**src/rtl/bnn_seq_engine_pkg.sv**
```systemverilog
// Shared types and sizing helpers for the sequential BNN engine.
package bnn_pkg;

  localparam int NIBBLE_W = 4;

  typedef enum logic [1:0] {
    IDLE = 2'd0,
    RUN  = 2'd1,
    DONE = 2'd2
  } state_t;

  // Nibbles needed to carry W weight bits plus TH_W threshold bits.
  function automatic int rec_nib(input int w, input int th_w);
    return (w + th_w + NIBBLE_W - 1) / NIBBLE_W;
  endfunction

  function automatic int num_neurons(input int w, input int n_layers, input int n_out);
    return w * (n_layers - 1) + n_out;
  endfunction

  // Keeps counter widths at least one bit for degenerate sizes.
  function automatic int clog2_min1(input int v);
    return (v > 1) ? $clog2(v) : 1;
  endfunction

endpackage

```
**src/rtl/bnn_seq_engine_if.sv**
```systemverilog
// Control, load and result signals of bnn_seq_engine.
// Optional class_idx output exists only when BNN_ARGMAX_EN is defined.
interface bnn_seq_engine_if #(
  parameter int W     = 8,
  parameter int N_OUT = 4
);
  localparam int CLS_W = (N_OUT > 1) ? $clog2(N_OUT) : 1;

  logic             ena;
  logic             start;
  logic [W-1:0]     x_in;
  logic             load_start;
  logic             load_valid;
  logic [3:0]       load_data;
  logic             load_ready;
  logic             load_done;
  logic             busy;
  logic             out_valid;
  logic [N_OUT-1:0] y;
`ifdef BNN_ARGMAX_EN
  logic [CLS_W-1:0] class_idx;
`endif

  modport master (
    output ena, start, x_in, load_start, load_valid, load_data,
`ifdef BNN_ARGMAX_EN
    input  class_idx,
`endif
    input  load_ready, load_done, busy, out_valid, y
  );

  modport slave (
    input  ena, start, x_in, load_start, load_valid, load_data,
`ifdef BNN_ARGMAX_EN
    output class_idx,
`endif
    output load_ready, load_done, busy, out_valid, y
  );

endinterface

```
**src/rtl/bnn_seq_engine_neuron_eval.sv**
```systemverilog
// Combinational XNOR-popcount-threshold evaluation of one binary neuron.
module bnn_neuron_eval #(
  parameter int W    = 8,
  parameter int TH_W = $clog2(W + 1)
) (
  input  logic [W-1:0]    i_act,
  input  logic [W-1:0]    i_wgt,
  input  logic [TH_W-1:0] i_th,
  output logic [TH_W-1:0] o_pc,
  output logic            o_fire
);

  logic [TH_W-1:0] w_pc;

  // Popcount of agreeing activation/weight bits.
  always_comb begin
    w_pc = '0;
    for (int i = 0; i < W; i++) begin
      w_pc = w_pc + TH_W'(~(i_act[i] ^ i_wgt[i]));
    end
  end

  assign o_pc   = w_pc;
  assign o_fire = (w_pc >= i_th);

endmodule

```
**src/rtl/bnn_seq_engine.sv**
```systemverilog
// Time-multiplexed BNN: nibble-serial weight load, one neuron evaluated per cycle.
// Optional argmax output enabled by defining BNN_ARGMAX_EN.
module bnn_seq_engine
  import bnn_pkg::*;
#(
  parameter int W        = 8,
  parameter int N_LAYERS = 3,
  parameter int N_OUT    = 4
) (
  input logic              clk,
  input logic              rst_n,
  bnn_seq_engine_if.slave  bus
);

  localparam int TH_W    = $clog2(W + 1);
  localparam int REC_NIB = rec_nib(W, TH_W);
  localparam int REC_W   = REC_NIB * NIBBLE_W;
  localparam int NN      = num_neurons(W, N_LAYERS, N_OUT);
  localparam int IDX_W   = clog2_min1(NN);
  localparam int NIB_W   = clog2_min1(REC_NIB);
  localparam int LAY_W   = clog2_min1(N_LAYERS);
  localparam int N_W     = clog2_min1(W);
  localparam int CLS_W   = (N_OUT > 1) ? $clog2(N_OUT) : 1;

  logic [REC_W-1:0] r_rec [NN];
  logic [IDX_W-1:0] r_neu_ptr;
  logic [NIB_W-1:0] r_nib_ptr;
  logic             r_load_done;

  state_t           r_state;
  logic             r_busy;
  logic             r_out_valid;
  logic [N_OUT-1:0] r_y;
  logic [W-1:0]     r_act;
  logic [W-1:0]     r_nxt;
  logic [LAY_W-1:0] r_layer;
  logic [N_W-1:0]   r_n;

  logic [IDX_W-1:0] w_idx;
  logic [REC_W-1:0] w_rec;
  logic             w_fire;
  logic             w_accept;
  logic             w_last_layer;
  logic             w_last_n;
  logic [W-1:0]     w_nxt_fresh;
`ifdef BNN_ARGMAX_EN
  logic [TH_W-1:0]  w_pc;
  logic [TH_W-1:0]  r_best_pc;
  logic [CLS_W-1:0] r_best_idx;
  logic [CLS_W-1:0] r_class_idx;
`else
  logic [TH_W-1:0]  w_pc_unused;
`endif

  assign w_idx        = IDX_W'(r_layer) * IDX_W'(W) + IDX_W'(r_n);
  assign w_rec        = r_rec[w_idx];
  assign w_accept     = bus.ena & bus.load_valid & ~r_busy;
  assign w_last_layer = (r_layer == LAY_W'(N_LAYERS - 1));
  assign w_last_n     = w_last_layer ? (r_n == N_W'(N_OUT - 1)) : (r_n == N_W'(W - 1));

  // Next-layer vector including the bit being decided this cycle.
  always_comb begin
    w_nxt_fresh      = r_nxt;
    w_nxt_fresh[r_n] = w_fire;
  end

  bnn_neuron_eval #(.W(W), .TH_W(TH_W)) u_eval (
    .i_act  (r_act),
    .i_wgt  (w_rec[W-1:0]),
    .i_th   (w_rec[W+TH_W-1:W]),
`ifdef BNN_ARGMAX_EN
    .o_pc   (w_pc),
`else
    .o_pc   (w_pc_unused),
`endif
    .o_fire (w_fire)
  );

  // Record/pointer load protocol; load_start wins over a same-cycle beat.
  always_ff @(posedge clk or negedge rst_n) begin
    if (!rst_n) begin
      for (int i = 0; i < NN; i++) r_rec[i] <= '0;
      r_neu_ptr   <= '0;
      r_nib_ptr   <= '0;
      r_load_done <= 1'b0;
    end else if (bus.ena && bus.load_start) begin
      r_neu_ptr   <= '0;
      r_nib_ptr   <= '0;
      r_load_done <= 1'b0;
    end else if (w_accept) begin
      r_rec[r_neu_ptr][int'(r_nib_ptr) * NIBBLE_W +: NIBBLE_W] <= bus.load_data;
      if (r_nib_ptr == NIB_W'(REC_NIB - 1)) begin
        r_nib_ptr <= '0;
        if (r_neu_ptr == IDX_W'(NN - 1)) begin
          r_neu_ptr   <= '0;
          r_load_done <= 1'b1;
        end else begin
          r_neu_ptr <= r_neu_ptr + IDX_W'(1);
        end
      end else begin
        r_nib_ptr <= r_nib_ptr + NIB_W'(1);
      end
    end
  end

  // Inference sequencer: IDLE -> RUN (one neuron per enabled cycle) -> DONE.
  always_ff @(posedge clk or negedge rst_n) begin
    if (!rst_n) begin
      r_state     <= IDLE;
      r_busy      <= 1'b0;
      r_out_valid <= 1'b0;
      r_y         <= '0;
      r_act       <= '0;
      r_nxt       <= '0;
      r_layer     <= '0;
      r_n         <= '0;
`ifdef BNN_ARGMAX_EN
      r_best_pc   <= '0;
      r_best_idx  <= '0;
      r_class_idx <= '0;
`endif
    end else if (bus.ena) begin
      r_out_valid <= 1'b0;
      case (r_state)
        IDLE: begin
          if (bus.start) begin
            r_act   <= bus.x_in;
            r_nxt   <= '0;
            r_layer <= '0;
            r_n     <= '0;
            r_busy  <= 1'b1;
            r_state <= RUN;
          end
        end
        RUN: begin
          r_nxt[r_n] <= w_fire;
`ifdef BNN_ARGMAX_EN
          // Strict compare keeps the lowest index on ties.
          if (w_last_layer && ((r_n == '0) || (w_pc > r_best_pc))) begin
            r_best_pc  <= w_pc;
            r_best_idx <= CLS_W'(r_n);
          end
`endif
          if (w_last_layer && w_last_n) begin
            r_state <= DONE;
          end else if (w_last_n) begin
            r_act   <= w_nxt_fresh;
            r_layer <= r_layer + LAY_W'(1);
            r_n     <= '0;
          end else begin
            r_n <= r_n + N_W'(1);
          end
        end
        DONE: begin
          r_y         <= r_nxt[N_OUT-1:0];
          r_out_valid <= 1'b1;
          r_busy      <= 1'b0;
          r_state     <= IDLE;
`ifdef BNN_ARGMAX_EN
          r_class_idx <= r_best_idx;
`endif
        end
        default: r_state <= IDLE;
      endcase
    end
  end

  assign bus.load_ready = ~r_busy;
  assign bus.load_done  = r_load_done;
  assign bus.busy       = r_busy;
  assign bus.out_valid  = r_out_valid;
  assign bus.y          = r_y;
`ifdef BNN_ARGMAX_EN
  assign bus.class_idx  = r_class_idx;
`endif

endmodule
```
**src/flat_wrapper.sv**
```systemverilog
// flat-port wrapper written by rule: the top's interface ports become plain ports
module bnn_seq_engine_flat import bnn_pkg::*;
#(
  parameter int W        = 8,
  parameter int N_LAYERS = 3,
  parameter int N_OUT    = 4
)
  (clk, rst_n, bus_ena, bus_start, bus_x_in, bus_load_start, bus_load_valid, bus_load_data, bus_load_ready, bus_load_done, bus_busy, bus_out_valid, bus_y);
  bnn_seq_engine_if #(.W(W), .N_OUT(N_OUT)) bus_i ();
  input logic clk;
  input logic rst_n;
  input wire logic [$bits(bus_i.ena)-1:0] bus_ena;
  input wire logic [$bits(bus_i.start)-1:0] bus_start;
  input wire logic [$bits(bus_i.x_in)-1:0] bus_x_in;
  input wire logic [$bits(bus_i.load_start)-1:0] bus_load_start;
  input wire logic [$bits(bus_i.load_valid)-1:0] bus_load_valid;
  input wire logic [$bits(bus_i.load_data)-1:0] bus_load_data;
  output wire logic [$bits(bus_i.load_ready)-1:0] bus_load_ready;
  output wire logic [$bits(bus_i.load_done)-1:0] bus_load_done;
  output wire logic [$bits(bus_i.busy)-1:0] bus_busy;
  output wire logic [$bits(bus_i.out_valid)-1:0] bus_out_valid;
  output wire logic [$bits(bus_i.y)-1:0] bus_y;
  assign bus_i.ena = bus_ena;
  assign bus_i.start = bus_start;
  assign bus_i.x_in = bus_x_in;
  assign bus_i.load_start = bus_load_start;
  assign bus_i.load_valid = bus_load_valid;
  assign bus_i.load_data = bus_load_data;
  assign bus_load_ready = bus_i.load_ready;
  assign bus_load_done = bus_i.load_done;
  assign bus_busy = bus_i.busy;
  assign bus_out_valid = bus_i.out_valid;
  assign bus_y = bus_i.y;
  bnn_seq_engine #(.W(W), .N_LAYERS(N_LAYERS), .N_OUT(N_OUT)) u_core (.clk(clk), .rst_n(rst_n), .bus(bus_i));
endmodule
```
**config.mk**
```make
export PLATFORM = ihp-sg13g2
export DESIGN_NAME = bnn_seq_engine_flat
export DESIGN_NICKNAME = d
export VERILOG_FILES = /design/src/rtl/bnn_seq_engine_pkg.sv /design/src/rtl/bnn_seq_engine_if.sv /design/src/rtl/bnn_seq_engine_neuron_eval.sv /design/src/rtl/bnn_seq_engine.sv /design/src/flat_wrapper.sv
export SDC_FILE = /design/constraint.sdc
export NUM_CORES = 1
export LEC_CHECK = 0
export BUFFER_PORTS_ARGS = -buffer_cell sg13g2_buf_4
export CAP_MARGIN = 15
export CORE_ASPECT_RATIO = 1.25
export CORE_MARGIN = 20
export CORE_UTILIZATION = 25
export CTS_CLUSTER_SIZE = 4
export DETAILED_ROUTE_END_ITERATION = 12
export SLEW_MARGIN = 40
export SYNTH_ARGS = -nofsm -noshare
export SYNTH_HDL_FRONTEND = slang
export SYNTH_SLANG_ARGS = --single-unit
```
**constraint.sdc**
```tcl
create_clock -name clk -period 2.6 [get_ports clk]
set_input_delay 0.13 -clock clk [delete_from_list [all_inputs] [get_ports clk]]
set_output_delay 0.13 -clock clk [all_outputs]
set_load 0.1 [all_outputs]
```
==> impl_results.html, run 1 <==
<table>
<tr><th>Metric</th><th>Value</th></tr>
<tr><th colspan="2">Outcome</th></tr>
<tr><td>Result of the run</td><td>complete, but fails checks</td></tr>
<tr><td>Failing checks</td><td>max-fanout violations, negative setup slack</td></tr>
<tr><th colspan="2">Drt</th></tr>
<tr><td>Total via count in the routed design</td><td>around 11000</td></tr>
<tr><td>DRC violations left</td><td>0</td></tr>
<tr><td>Iteration count of the initial detailed-routing pass</td><td>4</td></tr>
<tr><td>Sum of routed wire length over all layers</td><td>58.01 mm</td></tr>
<tr><td>Drt wl/cell</td><td>37.92 um</td></tr>
<tr><td>Detail-routed via count per cell</td><td>7.161</td></tr>
<tr><td>Number of design-rule violations left by the first detailed-router iteration</td><td>707</td></tr>
<tr><td>Remaining antenna violation count</td><td>0</td></tr>
<tr><th colspan="2">STA</th></tr>
<tr><td>Least setup slack across all paths after layout</td><td>-191.8 ps</td></tr>
<tr><td>Setup TNS Final</td><td>-1387 ps</td></tr>
<tr><td>Min Clock Period, post-route</td><td>2792 ps</td></tr>
<tr><td>Skew final</td><td>12.08 ps</td></tr>
<tr><td>Final max-slew violation count</td><td>0</td></tr>
<tr><td>Final setup violation count</td><td>8</td></tr>
<tr><td>Number of max-fanout violations in the final report</td><td>1</td></tr>
<tr><td>Final worst-path cycle share</td><td>1.074</td></tr>
<tr><td>Measured slew at the worst slew-check pin</td><td>around 660 ps</td></tr>
<tr><td>Setup repair after global routing missed its margin</td><td>true</td></tr>
<tr><td>Peak clock frequency supported by timing</td><td>between 0.3 and 0.4 GHz</td></tr>
<tr><td>Relative slew slack</td><td>0.7372</td></tr>
<tr><td>Final Hold Fails</td><td>0</td></tr>
<tr><th colspan="2">Final layout</th></tr>
<tr><td>Finished Core Util</td><td>0.3139</td></tr>
<tr><td>Share of post-route cells with drive strength above 1</td><td>0.1346</td></tr>
<tr><td>P&amp;R area growth vs syn</td><td>24.35%</td></tr>
<tr><td>Leading cell types in the layout, fill and taps excluded</td><td>mux2_1, dfrbpq_1, buf_1</td></tr>
<tr><td>Count of non-filler cells in the finished layout</td><td>1530</td></tr>
<tr><td>Count of inserted antenna diode cells</td><td>0</td></tr>
<tr><td>Commonest non-fill, non-tap cell in the layout</td><td>mux2_1</td></tr>
<tr><td>Final layout net count</td><td>1539</td></tr>
<tr><th colspan="2">Critical path</th></tr>
<tr><td>Flop2flop setup slack</td><td>-190 ps</td></tr>
<tr><td>Crit path DAT</td><td>2970 ps</td></tr>
<tr><td>Critical path fanouts, max</td><td>8</td></tr>
<tr><td>Launching element type of the critical path</td><td>register</td></tr>
<tr><td>Reg2reg path depth</td><td>20</td></tr>
<tr><td>Crit Path Category</td><td>register to register</td></tr>
<tr><td>Launch point of the worst reg-to-reg path</td><td>u_core.r_n[0]$_DFFE_PN0P_</td></tr>
<tr><td>Crit. End Element</td><td>register</td></tr>
<tr><td>Required @ worst endpoint</td><td>roughly 2800 ps</td></tr>
<tr><td>Endpoint of the lowest-slack register-to-register path</td><td>u_core.r_nxt[6]$_DFFE_PN0P_</td></tr>
<tr><th colspan="2">Synth</th></tr>
<tr><td>Post-synthesis sequential area ratio</td><td>0.5261</td></tr>
<tr><td>Synth Area per Inst</td><td>20.73 um^2</td></tr>
<tr><td>Synth unique cells</td><td>36</td></tr>
<tr><td>Total number of yosys warnings</td><td>1</td></tr>
<tr><td>Register bit total from synthesis</td><td>276</td></tr>
<tr><td>Cells taking the most area after synthesis</td><td>dfrbpq_1, mux2_1, mux4_1</td></tr>
<tr><td>Leading area contributor after synthesis</td><td>dfrbpq_1</td></tr>
<tr><td>Area share of the largest cell type after synthesis</td><td>0.5261</td></tr>
<tr><td>Count of mapped cells out of synthesis</td><td>1240</td></tr>
<tr><td>Cell Area, Synth</td><td>25700 um^2</td></tr>
<tr><td>Nets in the synthesized netlist</td><td>1258</td></tr>
<tr><th colspan="2">Placed design</th></tr>
<tr><td>Buffers on Ports</td><td>25</td></tr>
<tr><td>Detailed-placement wirelength estimate</td><td>~44 mm</td></tr>
<tr><td>Final estimated routing congestion in global placement</td><td>0.4964</td></tr>
<tr><td>Number of placed instances, taps included</td><td>1407</td></tr>
<tr><td>Setup slack after placement</td><td>-287.6 ps</td></tr>
<tr><th colspan="2">Pwr</th></tr>
<tr><td>Leak pwr</td><td>~4600 nW</td></tr>
<tr><td>Worst supply voltage drop on vdd</td><td>10160 uV</td></tr>
<tr><td>Final total power</td><td>16.30 mW</td></tr>
<tr><td>PD cells</td><td>510.1 nW/um^2</td></tr>
<tr><th colspan="2">Die</th></tr>
<tr><td>Floorplan die width</td><td>roughly 330 um</td></tr>
<tr><td>Count of pins on the block boundary</td><td>26</td></tr>
<tr><td>Total number of placement rows</td><td>94</td></tr>
<tr><td>Number of tap instances</td><td>0</td></tr>
<tr><td>Area of the die</td><td>130200 um^2</td></tr>
<tr><td>Total core area</td><td>101800 um^2</td></tr>
<tr><td>Starting utilization of the core area</td><td>0.2524</td></tr>
<tr><td>Overall die height</td><td>398.5 um</td></tr>
<tr><th colspan="2">Worst hold path</th></tr>
<tr><td>Min-Delay Startpoint</td><td>bus_x_in[1]</td></tr>
<tr><td>Kind of path behind the tightest hold check</td><td>input port to register</td></tr>
<tr><td>Worst-case hold path end point</td><td>u_core.r_act[1]$_DFFE_PN0P_</td></tr>
<tr><td>Hold Path Depth</td><td>3</td></tr>
<tr><th colspan="2">Clock network</th></tr>
<tr><td>Num Clock Sinks</td><td>276</td></tr>
<tr><td>Clk Latency, worst-skew pair</td><td>320 ps</td></tr>
<tr><td>H-tree lvl count</td><td>4</td></tr>
<tr><td>Clock transition at the registers of the reported paths</td><td>20 ps</td></tr>
<tr><td>TritonCTS clock tree</td><td>done</td></tr>
<tr><td>Clk root buf</td><td>buf_16</td></tr>
<tr><td>Number of buffers inserted during clock tree synthesis</td><td>86</td></tr>
<tr><td>Clock tree buffer depth</td><td>3</td></tr>
<tr><th colspan="2">Global routing</th></tr>
<tr><td>Global-route wire length before repair</td><td>86.08 mm</td></tr>
<tr><td>Overall track demand over capacity in global routing</td><td>0.05785</td></tr>
<tr><td>Number of antenna violations at the first check in global routing</td><td>0</td></tr>
<tr><td>Vias in the first global route</td><td>11280</td></tr>
<tr><td>Maximum number of pins on one net before global-route repair</td><td>17</td></tr>
<tr><td>Grt total ovfl</td><td>0</td></tr>
<tr><th colspan="2">Flow run</th></tr>
<tr><td>Max-cap check violation count</td><td>0</td></tr>
</table>
worst max-delay path, stage by stage (launching register included):
cell and delay (ps):
dfrbpq_2 210, buf_8 90, buf_8 90, buf_8 80, nand2b_1 40, o21ai_1 50, a221oi_1 240, a21o_1 220
or3_1 140, nand3_1 120, a21o_2 220, buf_8 100, nand3_1 60, nand4_1 200, nand3_1 110, mux2_1 190
nand4_1 50, nand4_1 130, buf_2 120, buf_8 80, o21ai_1 90
layout make-up:
type,instances,area (um^2)
sequential,276,13530
fill,6377,69860
clock buffer,97,4400
multi-input combinational,828,10870
inverter,28,159.7
timing repair buffer,301,3001
power by group:
part / total [mW] / switching, mW / internal, mW
Clock: 7.28 / 1.89 / 5.39
Sequential: 6.01 / 0.0842 / 5.93
Combinational: 3.01 / 1.58 / 1.43
stage by stage:
step	area, um^2	hold slack, ps
CTS	31760	0.7122
floorplan	25700	227.0
global route	31960	0.9479
finish	31960	49.97
global placement	27110	278.6
detailed placement	27110	279.1
cell families after synthesis:
family,share of synthesized area
simple gates,0.1063
compound gates,0.08092
buf+inv,0.05154
flops,0.5261
mux,0.2273
xor+xnor,0.007907
state kept, by name, summed over array words and instances, names as in the netlist:
name                  count
u_core.r_nxt              7
u_core.r_neu_ptr          5
u_core.bus.out_valid      1
u_core.r_n                3
u_core.bus.y              4
u_core.r_state            2
u_core.bus.busy           1
u_core.r_nib_ptr          2
u_core.r_rec            240
u_core.r_act              8
u_core.bus.load_done      1
u_core.r_layer            2
worst max path at each step:
stage | from | endpoint
floorplan | u_core.r_n[0]$_DFFE_PN0P_ | u_core.r_act[7]$_DFFE_PN0P_
global placement | u_core.r_n[2]$_DFFE_PN0P_ | u_core.r_nxt[5]$_DFFE_PN0P_
detailed placement | u_core.r_n[0]$_DFFE_PN0P_ | u_core.r_nxt[4]$_DFFE_PN0P_
CTS | u_core.r_n[2]$_DFFE_PN0P_ | u_core.r_nxt[6]$_DFFE_PN0P_
global route | u_core.r_n[0]$_DFFE_PN0P_ | u_core.r_nxt[6]$_DFFE_PN0P_
finish | u_core.r_n[0]$_DFFE_PN0P_ | u_core.r_nxt[6]$_DFFE_PN0P_
cells in the mapped netlist:
| cell type | count |
|---|---|
| mux2_1 | 282 |
| dfrbpq_1 | 276 |
| nand2_1 | 93 |
| o21ai_1 | 73 |
| buf_1 | 69 |
| nor2_1 | 60 |
| and2_1 | 46 |
| a22oi_1 | 42 |
| a21oi_1 | 31 |
| a221oi_1 | 30 |
| inv_1 | 26 |
| nand3_1 | 24 |
| mux4_1 | 19 |
| a21o_1 | 17 |
| nand2b_1 | 17 |
| nor2b_1 | 16 |
| nor3_1 | 16 |
| buf_4 | 15 |
| buf_2 | 14 |
| nand4_1 | 10 |
| xnor2_1 | 9 |
| nand3b_1 | 8 |
| or2_1 | 8 |
| buf_8 | 6 |
| xor2_1 | 5 |
| and3_1 | 4 |
| buf_16 | 4 |
| or3_1 | 4 |
| and4_1 | 3 |
| nor4_1 | 3 |
| a21o_2 | 2 |
| inv_2 | 2 |
| nor2_2 | 2 |
| nor2b_2 | 2 |
| nand2_2 | 1 |
| nor4_2 | 1 |
per-layer routing:
layer / routed length [um] / global-route usage / vias to the layer above / share of wire
Metal3: 24820 / 0.09028 / 431 / 0.43
Metal2: 30000 / 0.1457 / 5257 / 0.52
Metal1: - / - / 5255 / -
Metal5: 129 / 0 / - / 0.0022
Metal4: 3059 / 0.001040 / 14 / 0.053
what timing repair did:
| action | in CTS | in global routing |
|---|---|---|
| endpoints found under the setup margin | 8 | 8 |
| pin swaps | 18 | 36 |
| resized for setup | 16 | 15 |
| hold buffers | 5 | 0 |
| hold endpoints to repair | 5 | 0 |
| setup buffers | 8 | 13 |
No activity file was read; power rests on OpenSTA's default activity.
==> run 2: changes to the inputs <==
--- a/config.mk
+++ b/config.mk
@@ -12,7 +12,9 @@
 export CORE_UTILIZATION = 25
 export CTS_CLUSTER_SIZE = 4
 export DETAILED_ROUTE_END_ITERATION = 12
+export SKIP_CTS_REPAIR_TIMING = 1
 export SLEW_MARGIN = 40
 export SYNTH_ARGS = -nofsm -noshare
 export SYNTH_HDL_FRONTEND = slang
 export SYNTH_SLANG_ARGS = --single-unit
+export TNS_END_PERCENT = 5
==> impl_results.html, run 2 (synthesis gave the netlist of run 1 again) <==
<table>
<tr><th>Metric</th><th>Value</th></tr>
<tr><th colspan="2">Outcome</th></tr>
<tr><td>Failing checks</td><td>max-fanout violations, negative setup slack</td></tr>
<tr><td>Result of the run</td><td>complete, but fails checks</td></tr>
<tr><th colspan="2">Die</th></tr>
<tr><td>Starting utilization of the core area</td><td>0.2524</td></tr>
<tr><td>Floorplan die width</td><td>326.8 um</td></tr>
<tr><td>Total number of placement rows</td><td>94</td></tr>
<tr><td>Area of the die</td><td>130200 um^2</td></tr>
<tr><td>Number of tap instances</td><td>0</td></tr>
<tr><td>Total core area</td><td>about 100000 um^2</td></tr>
<tr><td>Overall die height</td><td>398.5 um</td></tr>
<tr><td>Count of pins on the block boundary</td><td>26</td></tr>
<tr><th colspan="2">STA</th></tr>
<tr><td>Peak clock frequency supported by timing</td><td>0.3473 GHz</td></tr>
<tr><td>Number of max-fanout violations in the final report</td><td>1</td></tr>
<tr><td>Min Clock Period, post-route</td><td>2880 ps</td></tr>
<tr><td>Measured slew at the worst slew-check pin</td><td>slightly below 700 ps</td></tr>
<tr><td>Final hold slack</td><td>40.69 ps</td></tr>
<tr><td>Final worst-path cycle share</td><td>1.108</td></tr>
<tr><td>Relative slew slack</td><td>0.7272</td></tr>
<tr><td>Setup repair after global routing missed its margin</td><td>true</td></tr>
<tr><td>Final Hold Fails</td><td>0</td></tr>
<tr><td>Final setup violation count</td><td>8</td></tr>
<tr><td>Skew final</td><td>12.30 ps</td></tr>
<tr><td>Least setup slack across all paths after layout</td><td>-279.6 ps</td></tr>
<tr><td>Final max-slew violation count</td><td>0</td></tr>
<tr><th colspan="2">Placed design</th></tr>
<tr><td>Detailed-placement wirelength estimate</td><td>43.50 mm</td></tr>
<tr><td>Final estimated routing congestion in global placement</td><td>just under 0.5</td></tr>
<tr><td>Area post-placement</td><td>27110 um^2</td></tr>
<tr><td>Buffers on Ports</td><td>25</td></tr>
<tr><th colspan="2">Critical path</th></tr>
<tr><td>Launching element type of the critical path</td><td>register</td></tr>
<tr><td>Critical path fanouts, max</td><td>7</td></tr>
<tr><td>Reg2reg path depth</td><td>21</td></tr>
<tr><td>Crit path DAT</td><td>between 3000 and 4000 ps</td></tr>
<tr><td>Endpoint of the lowest-slack register-to-register path</td><td>u_core.r_nxt[3]$_DFFE_PN0P_</td></tr>
<tr><td>Crit Path Category</td><td>register to register</td></tr>
<tr><td>Flop2flop setup slack</td><td>-280 ps</td></tr>
<tr><td>Required @ worst endpoint</td><td>2780 ps</td></tr>
<tr><td>Crit. End Element</td><td>register</td></tr>
<tr><td>Launch point of the worst reg-to-reg path</td><td>u_core.r_n[2]$_DFFE_PN0P_</td></tr>
<tr><th colspan="2">Drt</th></tr>
<tr><td>Number of design-rule violations left by the first detailed-router iteration</td><td>720</td></tr>
<tr><td>Total via count in the routed design</td><td>approximately 11000</td></tr>
<tr><td>Iteration count of the initial detailed-routing pass</td><td>4</td></tr>
<tr><td>DRC violations left</td><td>0</td></tr>
<tr><td>Remaining antenna violation count</td><td>0</td></tr>
<tr><td>Drt wl/cell</td><td>38.08 um</td></tr>
<tr><td>Sum of routed wire length over all layers</td><td>57.81 mm</td></tr>
<tr><td>Detail-routed via count per cell</td><td>7.145</td></tr>
<tr><th colspan="2">Worst hold path</th></tr>
<tr><td>Hold Path Depth</td><td>3</td></tr>
<tr><td>Min-Delay Startpoint</td><td>bus_x_in[0]</td></tr>
<tr><td>Worst-case hold path end point</td><td>u_core.r_act[0]$_DFFE_PN0P_</td></tr>
<tr><td>Kind of path behind the tightest hold check</td><td>input port to register</td></tr>
<tr><th colspan="2">Clock network</th></tr>
<tr><td>Clk root buf</td><td>buf_16</td></tr>
<tr><td>Number of buffers inserted during clock tree synthesis</td><td>86</td></tr>
<tr><td>Clock tree buffer depth</td><td>3</td></tr>
<tr><td>Clock transition at the registers of the reported paths</td><td>roughly 20 ps</td></tr>
<tr><td>H-tree lvl count</td><td>4</td></tr>
<tr><td>Num Clock Sinks</td><td>276</td></tr>
<tr><td>Clk Latency, worst-skew pair</td><td>roughly 320 ps</td></tr>
<tr><td>TritonCTS clock tree</td><td>done</td></tr>
<tr><th colspan="2">Final layout</th></tr>
<tr><td>Leading cell types in the layout, fill and taps excluded</td><td>mux2_1, dfrbpq_1, buf_1</td></tr>
<tr><td>Final Instance Area</td><td>31750 um^2</td></tr>
<tr><td>Share of post-route cells with drive strength above 1</td><td>0.1298</td></tr>
<tr><td>Number of flip-flops under the largest register name</td><td>240</td></tr>
<tr><td>Commonest non-fill, non-tap cell in the layout</td><td>mux2_1</td></tr>
<tr><td>Final layout net count</td><td>1527</td></tr>
<tr><td>Largest registers in the final layout</td><td>u_core.r_rec: 240 flops, u_core.r_act: 8 flops, u_core.r_nxt: 7 flops</td></tr>
<tr><td>Most flops, register</td><td>u_core.r_rec</td></tr>
<tr><td>Count of inserted antenna diode cells</td><td>0</td></tr>
<tr><td>P&amp;R area growth vs syn</td><td>23.54%</td></tr>
<tr><th colspan="2">Flow run</th></tr>
<tr><td>Max-cap check violation count</td><td>0</td></tr>
<tr><th colspan="2">Global routing</th></tr>
<tr><td>Number of antenna violations at the first check in global routing</td><td>0</td></tr>
<tr><td>Grt total ovfl</td><td>0</td></tr>
<tr><td>Overall track demand over capacity in global routing</td><td>0.05756</td></tr>
<tr><td>Maximum number of pins on one net before global-route repair</td><td>17</td></tr>
<tr><td>Vias in the first global route</td><td>11210</td></tr>
<tr><td>Global-route wire length before repair</td><td>85.66 mm</td></tr>
<tr><th colspan="2">Pwr</th></tr>
<tr><td>Worst supply voltage drop on vdd</td><td>roughly 10000 uV</td></tr>
<tr><td>PD cells</td><td>510.7 nW/um^2</td></tr>
<tr><td>Leak pwr</td><td>between 4000 and 5000 nW</td></tr>
</table>
run 2: changes by cell type in the layout (fill, tap and decap cells not counted):
| cell | previous run | this run |
|---|---|---|
| dlygate4sd3_1 | 5 | 3 |
| inv_1 | 24 | 25 |
| buf_2 | 32 | 30 |
| buf_1 | 208 | 206 |
| inv_2 | 4 | 3 |
| buf_8 | 27 | 21 |
run 2: worst max path at each step:
stage / from / endpoint / slack [ps] / depth (start not counted)
after CTS: u_core.r_n[2]$_DFFE_PN0P_ / u_core.r_nxt[6]$_DFFE_PN0P_ / -350 / 20
after floorplan: u_core.r_n[0]$_DFFE_PN0P_ / u_core.r_act[7]$_DFFE_PN0P_ / 210 / 18
after detailed placement: u_core.r_n[0]$_DFFE_PN0P_ / u_core.r_nxt[4]$_DFFE_PN0P_ / -290 / 20
after global placement: u_core.r_n[2]$_DFFE_PN0P_ / u_core.r_nxt[5]$_DFFE_PN0P_ / -250 / 18
after global routing: u_core.r_n[2]$_DFFE_PN0P_ / u_core.r_nxt[6]$_DFFE_PN0P_ / -420 / 21
final: u_core.r_n[2]$_DFFE_PN0P_ / u_core.r_nxt[3]$_DFFE_PN0P_ / -280 / 21
run 2: routing by layer:
| layer | vias up | global-route usage | wire [um] |
|---|---|---|---|
| Metal5 | - | 0 | 22 |
| Metal4 | 4 | 0.0006825 | 2844 |
| Metal3 | 365 | 0.09000 | 24830 |
| Metal2 | 5252 | 0.1451 | 30110 |
| Metal1 | 5225 | - | - |
run 2: metrics by stage:
step | util | std cells | total power, mW | TNS [ps] | setup WS [ps]
final | 0.3118 | 1518 | 16.22 | -2143 | -279.6
after global routing | 0.3118 | 1518 | 16.64 | -3134 | -418.3
after CTS | 0.3095 | 1504 | 16.05 | -2658 | -351.8
after detailed placement | 0.2662 | 1407 | 8.791 | -2053 | -287.6
after global placement | 0.2662 | 1407 | 8.757 | -1982 | -251.6
after floorplan | - | 1240 | 7.831 | 0 | 208.3
run 2: where the power goes:
part           switching (mW)  internal, mW
clock                    1.88          5.39
sequential             0.0807          5.93
combinational            1.57          1.36
total                    3.53          12.7
run 2: critical path, stage by stage, from the launching register on:
cell and delay (ps):
dfrbpq_2 220, buf_8 100, buf_16 70, mux2_1 150, a21o_1 130, a221oi_1 220, o21ai_1 200, buf_4 120
xnor2_1 90, nand3_1 130, buf_1 100, a221oi_1 160, and4_1 210, nor4_2 50, buf_1 80, nand4_1 40
nand4_1 140, nand4_1 80, nand4_1 140, buf_2 130, buf_8 80, o21ai_1 90
run 2: cell type report:
class / instances / area (um^2)
clock buffers: 97 / 4400
fillers: 6388 / 70070
inverters: 28 / 157.9
multi-input cells: 828 / 10870
flip-flops and latches: 276 / 13530
repair buffers: 289 / 2794
==> run 3: changes to the inputs <==
==> constraint.sdc (replaced) <==
create_clock -name clk -period 2.9 [get_ports clk]
set_input_delay 0.145 -clock clk [delete_from_list [all_inputs] [get_ports clk]]
set_output_delay 0.145 -clock clk [all_outputs]
set_load 0.1 [all_outputs]
==> impl_results.html, run 3 (synthesis gave the netlist of run 1 again) <==
<table>
<tr><th>Metric</th><th>Value</th></tr>
<tr><th colspan="2">Final layout</th></tr>
<tr><td>Finished Core Util</td><td>0.3053</td></tr>
<tr><td>Leading cell types in the layout, fill and taps excluded</td><td>mux2_1, dfrbpq_1, buf_1</td></tr>
<tr><td>Final Instance Area</td><td>just over 30000 um^2</td></tr>
<tr><td>Number of flip-flops under the largest register name</td><td>240</td></tr>
<tr><td>Largest registers in the final layout</td><td>u_core.r_rec: 240 flops, u_core.r_act: 8 flops, u_core.r_nxt: 7 flops</td></tr>
<tr><td>Share of post-route cells with drive strength above 1</td><td>0.1276</td></tr>
<tr><td>Final layout net count</td><td>1459</td></tr>
<tr><td>Count of inserted antenna diode cells</td><td>0</td></tr>
<tr><td>P&amp;R area growth vs syn</td><td>20.96%</td></tr>
<tr><td>Count of non-filler cells in the finished layout</td><td>1450</td></tr>
<tr><td>Most flops, register</td><td>u_core.r_rec</td></tr>
<tr><td>Commonest non-fill, non-tap cell in the layout</td><td>mux2_1</td></tr>
<tr><th colspan="2">Worst hold path</th></tr>
<tr><td>Kind of path behind the tightest hold check</td><td>input port to register</td></tr>
<tr><td>Hold Path Depth</td><td>3</td></tr>
<tr><td>Worst-case hold path end point</td><td>u_core.r_act[2]$_DFFE_PN0P_</td></tr>
<tr><td>Min-Delay Startpoint</td><td>bus_x_in[2]</td></tr>
<tr><th colspan="2">Clock network</th></tr>
<tr><td>Clk Latency, worst-skew pair</td><td>330 ps</td></tr>
<tr><td>Number of buffers inserted during clock tree synthesis</td><td>86</td></tr>
<tr><td>TritonCTS clock tree</td><td>done</td></tr>
<tr><td>H-tree lvl count</td><td>4</td></tr>
<tr><td>Clock transition at the registers of the reported paths</td><td>20 ps</td></tr>
<tr><td>Clk root buf</td><td>buf_16</td></tr>
<tr><td>Clock tree buffer depth</td><td>3</td></tr>
<tr><td>Num Clock Sinks</td><td>276</td></tr>
<tr><th colspan="2">Pwr</th></tr>
<tr><td>Design internal power</td><td>about 11 mW</td></tr>
<tr><td>Net switching power</td><td>between 3 and 4 mW</td></tr>
<tr><td>Comb power frac</td><td>0.163</td></tr>
<tr><td>Part of the total power dissipated in sequential elements</td><td>0.379</td></tr>
<tr><td>PD cells</td><td>457.5 nW/um^2</td></tr>
<tr><td>Worst supply voltage drop on vdd</td><td>7331 uV</td></tr>
<tr><td>Final total power</td><td>~14 mW</td></tr>
<tr><td>Fraction of power spent switching nets</td><td>0.2167</td></tr>
<tr><td>Power share of the clock group</td><td>0.458</td></tr>
<tr><td>Leak pwr</td><td>about 4700 nW</td></tr>
<tr><th colspan="2">STA</th></tr>
<tr><td>Min Clock Period, post-route</td><td>between 2000 and 3000 ps</td></tr>
<tr><td>Peak clock frequency supported by timing</td><td>0.3561 GHz</td></tr>
<tr><td>Final hold slack</td><td>approximately 57 ps</td></tr>
<tr><td>Number of max-fanout violations in the final report</td><td>1</td></tr>
<tr><td>Skew final</td><td>24.97 ps</td></tr>
<tr><td>Least setup slack across all paths after layout</td><td>91.57 ps</td></tr>
<tr><td>Final worst-path cycle share</td><td>0.9684</td></tr>
<tr><td>Relative slew slack</td><td>0.7368</td></tr>
<tr><td>Final max-slew violation count</td><td>0</td></tr>
<tr><td>Measured slew at the worst slew-check pin</td><td>about 660 ps</td></tr>
<tr><td>Final Hold Fails</td><td>0</td></tr>
<tr><td>Setup TNS Final</td><td>0 ps</td></tr>
<tr><td>Final setup violation count</td><td>0</td></tr>
<tr><th colspan="2">Global routing</th></tr>
<tr><td>Grt total ovfl</td><td>0</td></tr>
<tr><td>Global-route wire length before repair</td><td>83.94 mm</td></tr>
<tr><td>Maximum number of pins on one net before global-route repair</td><td>17</td></tr>
<tr><td>Vias in the first global route</td><td>approximately 11000</td></tr>
<tr><td>Number of antenna violations at the first check in global routing</td><td>0</td></tr>
<tr><td>Overall track demand over capacity in global routing</td><td>0.05663</td></tr>
<tr><th colspan="2">Placed design</th></tr>
<tr><td>Number of placed instances, taps included</td><td>between 1000 and 1500</td></tr>
<tr><td>Detailed-placement wirelength estimate</td><td>43.15 mm</td></tr>
<tr><td>Setup slack after placement</td><td>-34.85 ps</td></tr>
<tr><td>Buffers on Ports</td><td>25</td></tr>
<tr><td>Final estimated routing congestion in global placement</td><td>0.5009</td></tr>
<tr><td>Area post-placement</td><td>26370 um^2</td></tr>
<tr><th colspan="2">Die</th></tr>
<tr><td>Count of pins on the block boundary</td><td>26</td></tr>
<tr><td>Starting utilization of the core area</td><td>0.2524</td></tr>
<tr><td>Floorplan die width</td><td>326.8 um</td></tr>
<tr><td>Total number of placement rows</td><td>94</td></tr>
<tr><td>Overall die height</td><td>roughly 400 um</td></tr>
<tr><td>Total core area</td><td>101800 um^2</td></tr>
<tr><td>Number of tap instances</td><td>0</td></tr>
<tr><td>Area of the die</td><td>roughly 130000 um^2</td></tr>
<tr><th colspan="2">Critical path</th></tr>
<tr><td>Crit. End Element</td><td>register</td></tr>
<tr><td>Endpoint of the lowest-slack register-to-register path</td><td>u_core.r_nxt[2]$_DFFE_PN0P_</td></tr>
<tr><td>Kind of cell with the highest combined delay on the critical path</td><td>simple AND/OR/NAND/NOR gates</td></tr>
<tr><td>Worst path bufs/invs</td><td>6</td></tr>
<tr><td>Crit Path Category</td><td>register to register</td></tr>
<tr><td>CP Cell Sequence</td><td>buf_8, buf_4, mux4_1, mux2_1, a22oi_1, o21ai_1, buf_4, xnor2_1, a21o_2, buf_1, and2_1, and4_1, nor4_2, or2_1, nand4_1, nand4_1, nand4_1, buf_2, buf_2, o21ai_1</td></tr>
<tr><td>Reg2reg path depth</td><td>20</td></tr>
<tr><td>Flop2flop setup slack</td><td>90 ps</td></tr>
<tr><td>Cell type of the slowest stage on the worst timing path</td><td>mux4_1</td></tr>
<tr><td>Largest stage delay on the critical path</td><td>230 ps</td></tr>
<tr><td>Critical path fanouts, max</td><td>8</td></tr>
<tr><td>Launch point of the worst reg-to-reg path</td><td>u_core.r_n[0]$_DFFE_PN0P_</td></tr>
<tr><td>Crit path DAT</td><td>roughly 3000 ps</td></tr>
<tr><td>Required @ worst endpoint</td><td>between 3000 and 4000 ps</td></tr>
<tr><td>Worst setup startpoint</td><td>u_core.r_n[0]$_DFFE_PN0P_</td></tr>
<tr><td>Crit path top cell by count</td><td>nand4_1</td></tr>
<tr><td>Launching element type of the critical path</td><td>register</td></tr>
<tr><th colspan="2">Flow run</th></tr>
<tr><td>Max-cap check violation count</td><td>0</td></tr>
<tr><th colspan="2">Drt</th></tr>
<tr><td>Number of design-rule violations left by the first detailed-router iteration</td><td>667</td></tr>
<tr><td>Remaining antenna violation count</td><td>0</td></tr>
<tr><td>Iteration count of the initial detailed-routing pass</td><td>5</td></tr>
<tr><td>Drt wl/cell</td><td>between 30 and 40 um</td></tr>
<tr><td>Total via count in the routed design</td><td>10620</td></tr>
<tr><td>Detail-routed via count per cell</td><td>7.321</td></tr>
<tr><td>Sum of routed wire length over all layers</td><td>57.04 mm</td></tr>
<tr><td>DRC violations left</td><td>0</td></tr>
<tr><th colspan="2">Outcome</th></tr>
<tr><td>Failing checks</td><td>max-fanout violations</td></tr>
<tr><td>Result of the run</td><td>complete, but fails checks</td></tr>
</table>
## run 3: per-layer routing
metal / vias to the layer above / routed length (um) / global-route usage
Metal4: 7 / 3153 / 0.003218
Metal2: 5167 / 29670 / 0.1429
Metal3: 359 / 24160 / 0.08635
Metal1: 5082 / - / -
Metal5: - / 54 / 0
## run 3: power groups by stage
stage               registers, mW  clock network, mW  logic (mW)
floorplan                    5.40                  0        1.63
global placement             5.42                  0        2.13
detailed placement           5.42                  0        2.16
CTS                          5.39               6.53        2.18
global route                 5.40               6.71        2.47
finish                       5.39               6.52        2.31
## run 3: layout make-up
cell class	instances	area, um^2
clock buffer	97	4400
multi-input combinational	828	10900
fill	6419	70730
timing repair buffer	221	2107
inverter	28	156.0
sequential	276	13530
## run 3: worst min-delay path: stages
cell     delay [ps]
buf_4            60
a21oi_1          70
o21ai_1          50
## run 3: worst max-delay path by stage
stage                     slack, ps  cells past startpoint                          end
after floorplan                 510                     18  u_core.r_act[7]$_DFFE_PN0P_
after CTS                       -40                     18  u_core.r_nxt[6]$_DFFE_PN0P_
after global routing             -3                     19  u_core.r_nxt[1]$_DFFE_PN0P_
after global placement           20                     18  u_core.r_nxt[6]$_DFFE_PN0P_
after detailed placement        -30                     18  u_core.r_nxt[5]$_DFFE_PN0P_
final                            90                     20  u_core.r_nxt[2]$_DFFE_PN0P_
